`config.mk`:
```
export PLATFORM = asap7
export DESIGN_NAME = pipe_hazard_ctrl
export DESIGN_NICKNAME = d
export VERILOG_FILES = /design/src/rtl/pipe_ctrl_pkg.sv /design/src/rtl/sat_counter.sv /design/src/rtl/pipe_hazard_ctrl.sv
export SDC_FILE = /design/constraint.sdc
export NUM_CORES = 1
export LEC_CHECK = 0
export BUFFER_PORTS_ARGS = -buffer_cell BUFx2_ASAP7_75t_R
export CORE_UTILIZATION = 47
export CORNER = WC
export CTS_CLUSTER_DIAMETER = 10
export DETAILED_ROUTE_END_ITERATION = 8
export GPL_TIMING_DRIVEN = 0
export PLACE_DENSITY = 0.74
export SLEW_MARGIN = 25
export SYNTH_ARGS = -nofsm -noshare
export SYNTH_HDL_FRONTEND = slang
export SYNTH_SLANG_ARGS = --single-unit
```
`constraint.sdc`:
```
# times in ps, capacitances in fF
create_clock -name clk -period 1174 [get_ports clk]
set_input_delay 58.7 -clock clk [delete_from_list [all_inputs] [get_ports clk]]
set_output_delay 58.7 -clock clk [all_outputs]
set_load 0.5 [all_outputs]
```
`src/rtl/pipe_ctrl_pkg.sv`:
```
// Shared definitions for the pipeline hazard/redirect controller:
// state encoding, default register width and the hard-wired zero register.
package pipe_ctrl_pkg;

  typedef enum logic [1:0] {
    ST_RUN   = 2'd0,
    ST_FLUSH = 2'd1,
    ST_HALT  = 2'd2
  } ctrl_state_e;

  localparam int DEF_REG_W = 5;
  localparam logic [DEF_REG_W-1:0] ZERO_REG = '0;

  // Flush countdown never needs more than FLUSH_CYCLES-1 <= 2.
  localparam int REM_W = 2;

endpackage

```
`src/rtl/sat_counter.sv`:
```
// Event counter that increments on inc and sticks at all-ones instead of wrapping.
module sat_counter #(
  parameter int CNT_W = 32
) (
  input  logic             clk,
  input  logic             rst_n,
  input  logic             inc,
  output logic [CNT_W-1:0] count
);

  always_ff @(posedge clk) begin
    if (!rst_n) begin
      count <= '0;
    end else if (inc && (count != '1)) begin
      count <= count + CNT_W'(1);
    end
  end

endmodule

```
`src/rtl/pipe_hazard_ctrl.sv`:
```
// Pipeline control: load-use stalls, EX redirect flushes and halt/resume,
// driving PC / IF/ID / ID/EX enables and clears with zero-cycle latency.
module pipe_hazard_ctrl
  import pipe_ctrl_pkg::*;
#(
  parameter int REG_W        = DEF_REG_W,
  parameter int FLUSH_CYCLES = 1,
  parameter int CNT_W        = 32
) (
  input  logic             clk,
  input  logic             rst_n,
  input  logic [REG_W-1:0] id_rs,
  input  logic [REG_W-1:0] id_rt,
  input  logic             id_rs_rd,
  input  logic             id_rt_rd,
  input  logic             ex_memread,
  input  logic [REG_W-1:0] ex_rd,
  input  logic             ex_redirect,
  input  logic             halt_req,
  input  logic             resume,
  output logic             pc_en,
  output logic             ifid_en,
  output logic             ifid_clr,
  output logic             idex_clr,
  output logic             halted,
  output logic [CNT_W-1:0] stall_cnt,
  output logic [CNT_W-1:0] flush_cnt
);

  localparam logic [REM_W-1:0] REM_RELOAD = REM_W'(FLUSH_CYCLES - 1);

  ctrl_state_e      state, state_nxt;
  logic [REM_W-1:0] remaining, remaining_nxt;
  logic             lu;
  logic             stall_inc;
  logic             flush_inc;

  // A load into r0 can never create a true dependency.
  assign lu = ex_memread && (ex_rd != REG_W'(ZERO_REG)) &&
              ((id_rs_rd && (id_rs == ex_rd)) || (id_rt_rd && (id_rt == ex_rd)));

  always_ff @(posedge clk) begin
    if (!rst_n) begin
      state     <= ST_RUN;
      remaining <= '0;
    end else begin
      state     <= state_nxt;
      remaining <= remaining_nxt;
    end
  end

  always_comb begin
    state_nxt     = state;
    remaining_nxt = remaining;
    case (state)
      ST_RUN: begin
        if (ex_redirect) begin
          if (FLUSH_CYCLES > 1) begin
            state_nxt     = ST_FLUSH;
            remaining_nxt = REM_RELOAD;
          end
        end else if (halt_req) begin
          state_nxt = ST_HALT;
        end
      end
      ST_FLUSH: begin
        if (ex_redirect) begin
          remaining_nxt = REM_RELOAD;
        end else begin
          remaining_nxt = remaining - REM_W'(1);
          if (remaining <= REM_W'(1)) begin
            state_nxt = ST_RUN;
          end
        end
      end
      ST_HALT: begin
        if (resume) begin
          state_nxt = ST_RUN;
        end
      end
      default: begin
        state_nxt     = ST_RUN;
        remaining_nxt = '0;
      end
    endcase
  end

  always_comb begin
    pc_en     = 1'b1;
    ifid_en   = 1'b1;
    ifid_clr  = 1'b0;
    idex_clr  = 1'b0;
    halted    = 1'b0;
    stall_inc = 1'b0;
    flush_inc = 1'b0;
    case (state)
      ST_RUN: begin
        if (ex_redirect) begin
          ifid_clr  = 1'b1;
          idex_clr  = 1'b1;
          flush_inc = 1'b1;
        end else if (halt_req) begin
          pc_en    = 1'b0;
          ifid_en  = 1'b0;
          idex_clr = 1'b1;
        end else if (lu) begin
          pc_en     = 1'b0;
          ifid_en   = 1'b0;
          idex_clr  = 1'b1;
          stall_inc = 1'b1;
        end
      end
      // Wrong-path instructions are being squashed, so hazards and halts here are moot.
      ST_FLUSH: begin
        ifid_clr  = 1'b1;
        idex_clr  = 1'b1;
        flush_inc = ex_redirect;
      end
      ST_HALT: begin
        pc_en    = 1'b0;
        ifid_en  = 1'b0;
        idex_clr = 1'b1;
        halted   = 1'b1;
      end
      default: begin
        pc_en   = 1'b1;
        ifid_en = 1'b1;
      end
    endcase
  end

  sat_counter #(.CNT_W(CNT_W)) u_stall_cnt (
    .clk   (clk),
    .rst_n (rst_n),
    .inc   (stall_inc),
    .count (stall_cnt)
  );

  sat_counter #(.CNT_W(CNT_W)) u_flush_cnt (
    .clk   (clk),
    .rst_n (rst_n),
    .inc   (flush_inc),
    .count (flush_cnt)
  );

endmodule

```
==> metrics.md, run 1 <==
| Metric | Value |
|---|---|
| ANT nets after route | 0 |
| Dpl ws | 607 ps |
| Critical path origin | u_stall_cnt.count[0]$_SDFFE_PN0P_ |
| Fmax | 1740 MHz |
| Sequential-to-total area share from yosys stat | 0.357 |
| Mean post-synth cell area | 0.123 um2 |
| CP cell instances | OR4x1, OR5x1, NOR2x1, AND5x2, AND3x1, OA211x2, BUFx3 |
| Pin count of the biggest net entering global routing | 13 |
| DRT Pass-1 Iters | 3 |
| Row count | 39 |
| Clock sink count | 65 |
| Levels on crit path | 7 |
| Drt total wl | 1120 um |
| Critical-path top delay cell | DFFHQNx1 |
| CTS root buffer | BUFx2 |
| Max_slew headroom | 0.448 |
| Starting Density | 0.477 |
| Syn-to-layout area delta | 22.1% |
| Fin nets | 558 |
| Primary FF master, synth | DFFHQNx1 |
| P_leak | 918 nW |
| Min Hold Slack | 14.6 ps |
| CP required | 1264 ps |
| Cts hold-fix bufs | 1 |
| Final Slew Violations | 0 |
| H-tree depth | 3 |
| PD cells | 1770 nW/um2 |
| Crit path launch type | register |
| Gate Count Post-Synth | 432 |
| Total number of vias | 4132 |
| Share of cells above drive strength 1 | 0.400 |
| First-pass GRT wire length | 1840 um |
| Status | finished clean |
| Critical Path AT | 664 ps |
| Vias in the first global route | 4073 |
| Synth Net Count | 455 |
| Crit-path max cell delay | 118 ps |
| Top cells by count, synth | 72 x INVx1, 65 x DFFHQNx1, 38 x OR3x1, 26 x OR4x1, 25 x AND3x1 |
| FF-to-FF End | u_stall_cnt.count[29]$_SDFFE_PN0P_ |
| Dpl hpwl | 861 um |
| Routed wl M3 | 547 um |
| Setup TNS | 0 ps |
| Synth top area share | 0.357 |
| Max Cap Viol | 0 |
| Hold Path Class | in -> reg |
| Ranking of synthesized cells by area | DFFHQNx1 36%, XNOR2x2 7.2%, OR3x1 6.3%, INVx1 5.9%, OAI21x1 5.0% |
| Placer congestion estimate | 0.524 |
| Total Routing Usage GR | 0.0878 |
| Post-Place Cells | 601 |
| DRC Markers | 0 |
| Max Buffers Root-to-Sink | 2 |
| Buffers on Ports | 91 |
| Period minus WS final | 574 ps |
| Hold Vio Cnt, Final | 0 |
| Number of buffers created by CTS | 9 |
| WL M4 | 90 um |
| Total die area | 160 um2 |
| Clk_skew | 11.1 ps |
| DR WL/cell | 1.82 um |
| Post-synth ARST share | 0 |
| Total gr overflow | 0 |
| Peak VDD IR | 1.18 mV |
| I/O pins | 92 |
| Crit path buf inv count | 1 |
| Synthesized area | 53.2 um2 |
| Final period util | 0.489 |
| Post CTS Setup Buffer Count | 0 |
| Vias per cell | 6.69 |
| Register-to-register setup slack | 600 ps |
| Setup CP Type | reg -> reg |
| Final Non-Filler Cells | 618 |
| PnR worst setup slack | 600 ps |
| Routed length on M2 | 442 um |
| Cts repair resizes | 0 |
| Worst-Skew Late Latency | 101 ps |
| Synthesis-stage register bit count | 65 |
| DIE HEIGHT | 12.6 um |
| Top-count cell post-synth | INVx1 |
| Worst-Margin Slew | 177 ps |
| Worst Reg-to-Reg Cells | 7 |
| Worst-path clk slew | 60 ps |
| Worst Setup EP | u_stall_cnt.count[29]$_SDFFE_PN0P_ |
| Crit-path leading delay family | simple AND/OR/NAND/NOR gates |
| Ys Warns | 1 |
| Reg2reg start | u_stall_cnt.count[0]$_SDFFE_PN0P_ |
| Crit end category | register |
| Post-synthesis cell type count | 30 |
| CP max FO | 7 |
| Initial DRC count | 90 |
| Die Wd | 12.6 um |
| Core Area | 111 um2 |
| # diodes | 0 |
| Most area-hungry cell type in the Yosys netlist | DFFHQNx1 |
| RSZ-0062 raised after global routing | no |
| CTS tree | done |
| Endpoints failing setup | 0 |
-- cell families after synthesis --
group | Yosys count | share of synthesized area
XOR/XNOR | 26 | 0.0790
AND/OR/NAND/NOR | 168 | 0.306
flip-flops | 65 | 0.357
AO/OA/AOI/OAI | 69 | 0.150
buffers and inverters | 104 | 0.108
-- area by class of cell --
cell class / instances / area [um2]
clock inverter: 2 / 0.146
tap: 78 / 2.27
timing repair buffer: 92 / 6.71
fill: 605 / 46.6
sequential: 65 / 19.0
buffer: 32 / 2.58
clock buffer: 14 / 2.61
inverter: 72 / 3.15
multi-input combinational: 263 / 28.5
-- per-layer routing --
metal / track usage / up-vias / part of all wire
M1: - / 1674 / -
M2: 0.191 / 2155 / 0.39
M3: 0.173 / 244 / 0.49
M4: 0.0358 / 59 / 0.080
M5: 0.0303 / 0 / 0.039
M6: 0 / 0 / 0
M7: 0 / - / 0
-- cells in the final DEF, fill, tap and decap left out --
cell / netlist / layout
BUFx2: 19 / 120
NOR3x1: 4 / 4
OA31x2: 2 / 2
AND2x2: 22 / 22
AND3x1: 25 / 25
OA211x2: 13 / 13
NAND2x2: 1 / 1
AND5x2: 1 / 1
AO32x1: 1 / 1
AO21x1: 13 / 13
AND4x1: 6 / 6
OAI21x1: 23 / 23
OR4x1: 26 / 26
AND5x1: 2 / 2
AOI221x1: 1 / 1
NOR2x1: 10 / 10
BUFx6f: 1 / 1
OR3x1: 38 / 38
OR5x1: 15 / 15
XNOR2x1: 2 / 2
NAND2x1: 10 / 10
OA21x2: 6 / 6
BUFx3: 12 / 12
INVx3: 0 / 2
AOI211x1: 2 / 2
NAND3x1: 1 / 1
AOI21x1: 8 / 8
OR2x2: 7 / 7
BUFx24: 0 / 4
DFFHQNx1: 65 / 65
XNOR2x2: 24 / 24
INVx1: 72 / 72
BUFx10: 0 / 1
-- worst register-to-register path, delay by kind of cell (launching register included) --
kind                   cells  stage delay [ps]
flip-flops                 1              118
AND/OR/NAND/NOR            5              377
AO/OA/AOI/OAI              1               44
buffers and inverters      1               24
-- metrics by stage --
step / instance area [um2] / utilization / total power, mW
6_report: 64.9 / 0.582 / 0.115
5_1_grt: 64.9 / 0.582 / 0.118
4_1_cts: 64.9 / 0.582 / 0.116
3_5_place_dp: 62.1 / 0.557 / 0.0613
3_3_place_gp: 62.1 / 0.557 / 0.0612
2_1_floorplan: 53.2 / - / 0.0586
-- worst min path at each step --
stage | start | end | slack [ps] | cells after the start
floorplan | u_flush_cnt.count[31]$_SDFFE_PN0P_ | u_flush_cnt.count[31]$_SDFFE_PN0P_ | 81 | 1
global placement | u_flush_cnt.count[31]$_SDFFE_PN0P_ | u_flush_cnt.count[31]$_SDFFE_PN0P_ | 85 | 1
detailed placement | u_flush_cnt.count[31]$_SDFFE_PN0P_ | u_flush_cnt.count[31]$_SDFFE_PN0P_ | 86 | 1
CTS | halt_req | state[1]$_SDFFE_PN0P_ | 11 | 3
global route | rst_n | u_stall_cnt.count[30]$_SDFFE_PN0P_ | 4 | 3
finish | rst_n | u_stall_cnt.count[30]$_SDFFE_PN0P_ | 15 | 3
-- registers in the layout, summed over array words and instances (netlist names) --
register / count
u_flush_cnt.count: 32
state: 1
u_stall_cnt.count: 32
-- power breakdown --
group | internal, mW | switching, mW
clock | 0.0360 | 0.0199
combinational | 0.00332 | 0.00316
sequential | 0.0514 | 0.000249
(Power assumes the default switching activity.)
==> run 2: changes to the inputs <==
--- a/config.mk
+++ b/config.mk
@@ -11,7 +11,7 @@
 export CTS_CLUSTER_DIAMETER = 10
 export DETAILED_ROUTE_END_ITERATION = 8
 export GPL_TIMING_DRIVEN = 0
-export PLACE_DENSITY = 0.74
+export PLACE_DENSITY = 0.76
 export SLEW_MARGIN = 25
 export SYNTH_ARGS = -nofsm -noshare
 export SYNTH_HDL_FRONTEND = slang
==> constraint.sdc (replaced) <==
# times in ps, capacitances in fF
create_clock -name clk -period 500 [get_ports clk]
set_input_delay 25 -clock clk [delete_from_list [all_inputs] [get_ports clk]]
set_output_delay 25 -clock clk [all_outputs]
set_load 0.5 [all_outputs]
==> run 2 against run 1 <==
Compared with the run above:
- the run now ends with negative setup slack unresolved
- first-iteration DRC count is 7.8% lower
- setup slack worse by 610 ps
- final area rose by 6.7%
- flip-flop and latch count did not move
- routed wire length rose by 7.7%
- utilization up 3.9 points
- critical path depth did not move
- die area unchanged
- via count up 8.5%
- cell count is 9.1% higher
- register-to-register slack got worse by 610 ps
==> metrics.md, run 2 (same netlist as run 1, synthesis figures left out) <==
| Metric | Value |
|---|---|
| Post-Place Cells | 601 |
| Total number of vias | 4484 |
| Row count | 39 |
| Endpoints failing setup | 3 |
| Post-layout util | 0.621 |
| Commonest non-fill, non-tap cells in the layout | 168 x BUFx2, 72 x INVx1, 65 x DFFHQNx1 |
| Crit path launch type | register |
| Setup TNS | -9.81 ps |
| CTS tree | done |
| Buffers on Ports | 91 |
| Max Cap Viol | 0 |
| Share of cells above drive strength 1 | 0.466 |
| Total die area | 160 um2 |
| Final Slew Violations | 0 |
| Fmax | 1980 MHz |
| Min Hold Slack | 10.3 ps |
| Dpl hpwl | 865 um |
| I/O pins | 92 |
| Max Buffers Root-to-Sink | 2 |
| Vias per cell | 6.65 |
| Number of buffers created by CTS | 9 |
| Starting Density | 0.477 |
| DRC Markers | 0 |
| Final Non-Filler Cells | 674 |
| Hold Crit Start | rst_n |
| Initial DRC count | 83 |
| Violated checks | negative setup slack |
| WL M4 | 120 um |
| Final period util | 1.01 |
| First-pass GRT wire length | 1880 um |
| P_leak | 1020 nW |
| Hold Path Class | in -> reg |
| PD cells | 3400 nW/um2 |
| Routed wl M3 | 639 um |
| Total gr overflow | 0 |
| Fillers | 579 |
| # diodes | 0 |
| Placer congestion estimate | 0.527 |
| Critical-path top delay cell | DFFHQNx1 |
| Syn-to-layout area delta | 30.2% |
| DIE HEIGHT | 12.6 um |
| Most common cell after layout, fill and taps aside | BUFx2 |
| PnR worst setup slack | -5.65 ps |
| Total Routing Usage GR | 0.0892 |
| Die Wd | 12.6 um |
| DRT Pass-1 Iters | 4 |
| Worst-path clk slew | 61 ps |
| Peak VDD IR | 1.99 mV |
| Biggest regs | u_flush_cnt.count (32), u_stall_cnt.count (32), state (1) |
| CP max FO | 3 |
| CP required | 579 ps |
| Crit path buf inv count | 1 |
| Total power | 235 uW |
| Status | complete, but fails checks |
| CP dominant cell by count | OR3x1 |
| Setup CP Type | reg -> reg |
| Hold Vio Cnt, Final | 0 |
| Critical Path AT | 585 ps |
| Drt total wl | 1210 um |
| Clk_skew | 12.8 ps |
| Pin count of the biggest net entering global routing | 13 |
| RSZ-0062 raised after global routing | yes |
| H-tree depth | 3 |
| CTS root buffer | BUFx2 |
| Crit-path max cell delay | 101 ps |
| CP cell instances | OR5x1, OR4x1, BUFx6f, OR3x1, OR3x1, XNOR2x2, AND2x2 |
| Worst-Skew Late Latency | 99 ps |
| Crit-path leading delay family | simple AND/OR/NAND/NOR gates |
| Worst-Margin Slew | 174 ps |
| Fin nets | 614 |
| Max_slew headroom | 0.455 |
| Crit end category | register |
| ANT nets after route | 0 |
| Critical path origin | u_flush_cnt.count[16]$_SDFFE_PN0P_ |
| Clock sink count | 65 |
| Routed length on M2 | 413 um |
| Period minus WS final | 506 ps |
| Reg2reg start | u_flush_cnt.count[16]$_SDFFE_PN0P_ |
| DR WL/cell | 1.80 um |
| Vias in the first global route | 4179 |
| Core Area | 111 um2 |
-- run 2: cell types whose count changed in the layout (fill, tap and decap cells not counted), moves of 2 or more --
cell    change
INVx6       +2
BUFx2      +48
BUFx24      -3
BUFx4f      +3
BUFx6f      +8
BUFx3       -2
-- run 2: worst register-to-register path, delay by kind of cell (launching register included) --
kind	cells	stage delay [ps]
xor+xnor	1	46
simple gates	5	298
flops	1	101
buf+inv	1	40
-- run 2: final timing paths --
check	to	slack, ps	depth (start not counted)
setup / recovery	u_flush_cnt.count[29]$_SDFFE_PN0P_	-6	7
hold / removal	u_stall_cnt.count[30]$_SDFFE_PN0P_	10	4
setup reg to reg	u_flush_cnt.count[29]$_SDFFE_PN0P_	-6	7
hold reg to reg	u_flush_cnt.count[31]$_SDFFE_PN0P_	84	1
-- run 2: repair_timing --
item | in CTS | in global routing
setup buffers | 27 | 26
pin swaps | 13 | 20
hold endpoints to repair | 3 | 1
resized for setup | 10 | 9
cloned | 0 | 1
setup endpoints to repair | 56 | 39
hold buffers | 4 | 1
-- run 2: layout make-up --
type                            instances  area, um2  area share
Sequential cell                        65       19.0       0.274
Timing Repair Buffer                  150       11.3       0.163
Inverter                               72       3.15      0.0455
Clock inverter                          3      0.306     0.00442
Multi-Input combinational cell        263       28.9       0.418
Tap cell                               78       2.27      0.0329
Clock buffer                           13       1.62      0.0234
Buffer                                 30       2.70      0.0390
-- run 2: stage by stage --
step / worst slack (ps) / area [um2]
after detailed placement: -51.1 / 62.1
after global routing: -11.8 / 69.2
final: -5.65 / 69.2
after global placement: -52.4 / 62.1
after CTS: -11.3 / 66.8
after floorplan: -17.2 / 53.2
-- run 2: report_power, final --
part	switching [mW]	internal, mW
registers	0.000414	0.121
clock network	0.0478	0.0489
logic	0.00794	0.00849
total	0.0562	0.178
-- run 2: metal layers --
| layer | share of wire | vias to the layer above | global-route usage |
|---|---|---|---|
| M6 | 0 | 0 | 0 |
| M4 | 0.099 | 64 | 0.0318 |
| M1 | - | 1786 | - |
| M5 | 0.031 | 0 | 0.0206 |
| M3 | 0.53 | 306 | 0.197 |
| M2 | 0.34 | 2328 | 0.182 |
| M7 | 0 | - | 0 |
==> run 3: changes to the inputs <==
--- a/config.mk
+++ b/config.mk
@@ -5,13 +5,14 @@
 export SDC_FILE = /design/constraint.sdc
 export NUM_CORES = 1
 export LEC_CHECK = 0
+export ABC_AREA = 1
 export BUFFER_PORTS_ARGS = -buffer_cell BUFx2_ASAP7_75t_R
 export CORE_UTILIZATION = 47
 export CORNER = WC
 export CTS_CLUSTER_DIAMETER = 10
 export DETAILED_ROUTE_END_ITERATION = 8
 export GPL_TIMING_DRIVEN = 0
-export PLACE_DENSITY = 0.76
+export PLACE_DENSITY = 0.75
 export SLEW_MARGIN = 25
 export SYNTH_ARGS = -nofsm -noshare
 export SYNTH_HDL_FRONTEND = slang
==> run 3 against run 2 <==
Compared with the run above:
- the run now ends clean
- critical path depth increased by 2
- synthesized cell count up 34%
- highest routed layer unchanged
- die area is 26% higher
- critical path type unchanged
- hold slack improved by 4.1 ps
- largest cell class unchanged
- setup slack improved by 29 ps
- synthesized area increased by 31%
- critical endpoint is now u_stall_cnt.count[26]$_SDFFE_PN0P_
- largest power group unchanged
==> metrics.md, run 3 <==
| Metric | Value |
|---|---|
| PD cells | 2900 nW/um2 |
| Number of buffers created by CTS | 9 |
| Ys Warns | 1 |
| Period minus WS final | 477 ps |
| DRC Markers | 0 |
| Post-Place Cells | 759 |
| Vias per cell | 6.32 |
| RSZ-0062 raised after global routing | no |
| Sequential-to-total area share from yosys stat | 0.272 |
| Primary FF master, synth | DFFHQNx1 |
| H-tree depth | 3 |
| CTS tree | done |
| Crit end category | register |
| Biggest regs | u_flush_cnt.count (32), u_stall_cnt.count (32), state (1) |
| Share of cells above drive strength 1 | 0.332 |
| Total number of vias | 4990 |
| Most area-hungry cell type in the Yosys netlist | DFFHQNx1 |
| Clk_skew | 7.04 ps |
| CTS root buffer | BUFx4 |
| Die Wd | 14.2 um |
| Syn-to-layout area delta | 17.2% |
| Top cells by count, synth | 87 x NAND2x1, 76 x INVx1, 75 x NOR2x1, 71 x AOI21x1, 65 x DFFHQNx1 |
| Top-count cell post-synth | NAND2x1 |
| Post-synthesis cell type count | 32 |
| Initial DRC count | 79 |
| DRT Pass-1 Iters | 4 |
| Placer congestion estimate | 0.544 |
| Setup CP Type | reg -> reg |
| Peak VDD IR | 1.03 mV |
| Vias in the first global route | 4779 |
| I/O pins | 92 |
| Crit path launch type | register |
| Dpl hpwl | 1060 um |
| DIE HEIGHT | 14.2 um |
| Pin count of the biggest net entering global routing | 11 |
| Cell Area, Placed | 78.8 um2 |
| ANT nets after route | 0 |
| Starting Density | 0.485 |
| Final Non-Filler Cells | 789 |
| Hold Vio Cnt, Final | 0 |
| Core Area | 144 um2 |
| Status | finished clean |
| Worst-Skew Late Latency | 92 ps |
| Post-route cell area | 81.6 um2 |
| Synthesized area | 69.6 um2 |
| Worst-path clk slew | 32 ps |
| Most common cell after layout, fill and taps aside | BUFx2 |
| Commonest non-fill, non-tap cells in the layout | 120 x BUFx2, 87 x NAND2x1, 76 x INVx1 |
| P_leak | 1050 nW |
| Synthesis-stage register bit count | 65 |
| Synth top area share | 0.272 |
| Post-synth ARST share | 0 |
| Total gr overflow | 0 |
| Total Routing Usage GR | 0.0838 |
| Ranking of synthesized cells by area | DFFHQNx1 27%, AOI21x1 12%, NAND2x1 11%, NOR2x1 9.4%, XOR2x2 9.2% |
| Mean post-synth cell area | 0.120 um2 |
| Cts hold-fix bufs | 0 |
| Total power | 237 uW |
| Gate Count Post-Synth | 580 |
| PnR worst setup slack | 22.9 ps |
| Row count | 44 |
| Max Cap Viol | 0 |
| Final period util | 0.954 |
| Setup TNS | 0 ps |
| Fmax | 2100 MHz |
| Max Buffers Root-to-Sink | 2 |
| Final Slew Violations | 0 |
| Clock sink count | 65 |
| First-pass GRT wire length | 2140 um |
| CP max FO | 10 |
| Hold Path Class | in -> reg |
| DR WL/cell | 1.71 um |
| # diodes | 0 |
| Routed length on M2 | 504 um |
| Worst-Margin Slew | 156 ps |
| Routed wl M3 | 667 um |
| Drt total wl | 1350 um |
| Buffers on Ports | 91 |
| Dpl ws | 9.10 ps |
| Endpoints failing setup | 0 |
| Synth Net Count | 603 |
| Fin nets | 719 |
| Max_slew headroom | 0.512 |
| Total die area | 201 um2 |
| CP required | 568 ps |
| Critical Path AT | 545 ps |
| WL M4 | 109 um |
## run 3: kinds of logic (layout without fill, tap and decap cells)
kind of cell,Yosys count,after routing,share of synthesized area
xor gates and xnor gates,40,40,0.0921
AOI/OAI and AO/OA,128,128,0.213
DFF,65,65,0.272
buffers and inverters,114,235,0.0927
and+or+nand+nor,233,233,0.330
## run 3: critical path: stages (launching register included)
cell      delay [ps]
DFFHQNx1         101
NOR2x2            36
NAND2x2           41
NOR3x2            46
NAND3x2           38
NOR3x1            39
NOR2x1            48
BUFx4f            58
NAND2x1           21
AOI21x1           19
## run 3: power by group
part	total [mW]	switching [mW]	internal [mW]
Combinational	0.0286	0.0160	0.0117
Sequential	0.122	0.000734	0.122
Clock	0.0856	0.0440	0.0415
## run 3: worst paths after layout
check                           slack, ps                          startpoint                            endpoint  cells past startpoint
worst max-delay path                   23   u_stall_cnt.count[0]$_SDFFE_PN0P_  u_stall_cnt.count[26]$_SDFFE_PN0P_                      9
worst min-delay path                   14                              resume               state[1]$_SDFFE_PN0P_                      4
worst max register to register         23   u_stall_cnt.count[0]$_SDFFE_PN0P_  u_stall_cnt.count[26]$_SDFFE_PN0P_                      9
worst min register to register         91  u_flush_cnt.count[31]$_SDFFE_PN0P_  u_flush_cnt.count[31]$_SDFFE_PN0P_                      1
## run 3: repair_timing
action	4_1_cts	5_1_grt
gates resized for setup	0	3
setup endpoints to repair	0	59
setup buffers	0	14
## run 3: area by class of cell
cell class	count	area [um2]
buffer	22	2.22
clock buffer	15	1.57
clock inverter	1	0.0729
fill	759	62.1
inverter	92	4.33
multi-input combinational	401	44.2
sequential	65	19.0
tap	88	2.57
timing repair buffer	105	7.65
## run 3: layer usage
metal	track usage	share of wire
M2	0.173	0.37
M3	0.173	0.49
M4	0.0296	0.081
M5	0.0319	0.050
M6	0	0
M7	0	0
## run 3: metrics by stage
step | hold WS (ps) | util
after global placement | 87.5 | 0.549
final | 14.4 | 0.568
after global routing | 9.06 | 0.568
after floorplan | 66.6 | -
after detailed placement | 88.9 | 0.549
after CTS | 11.0 | 0.560
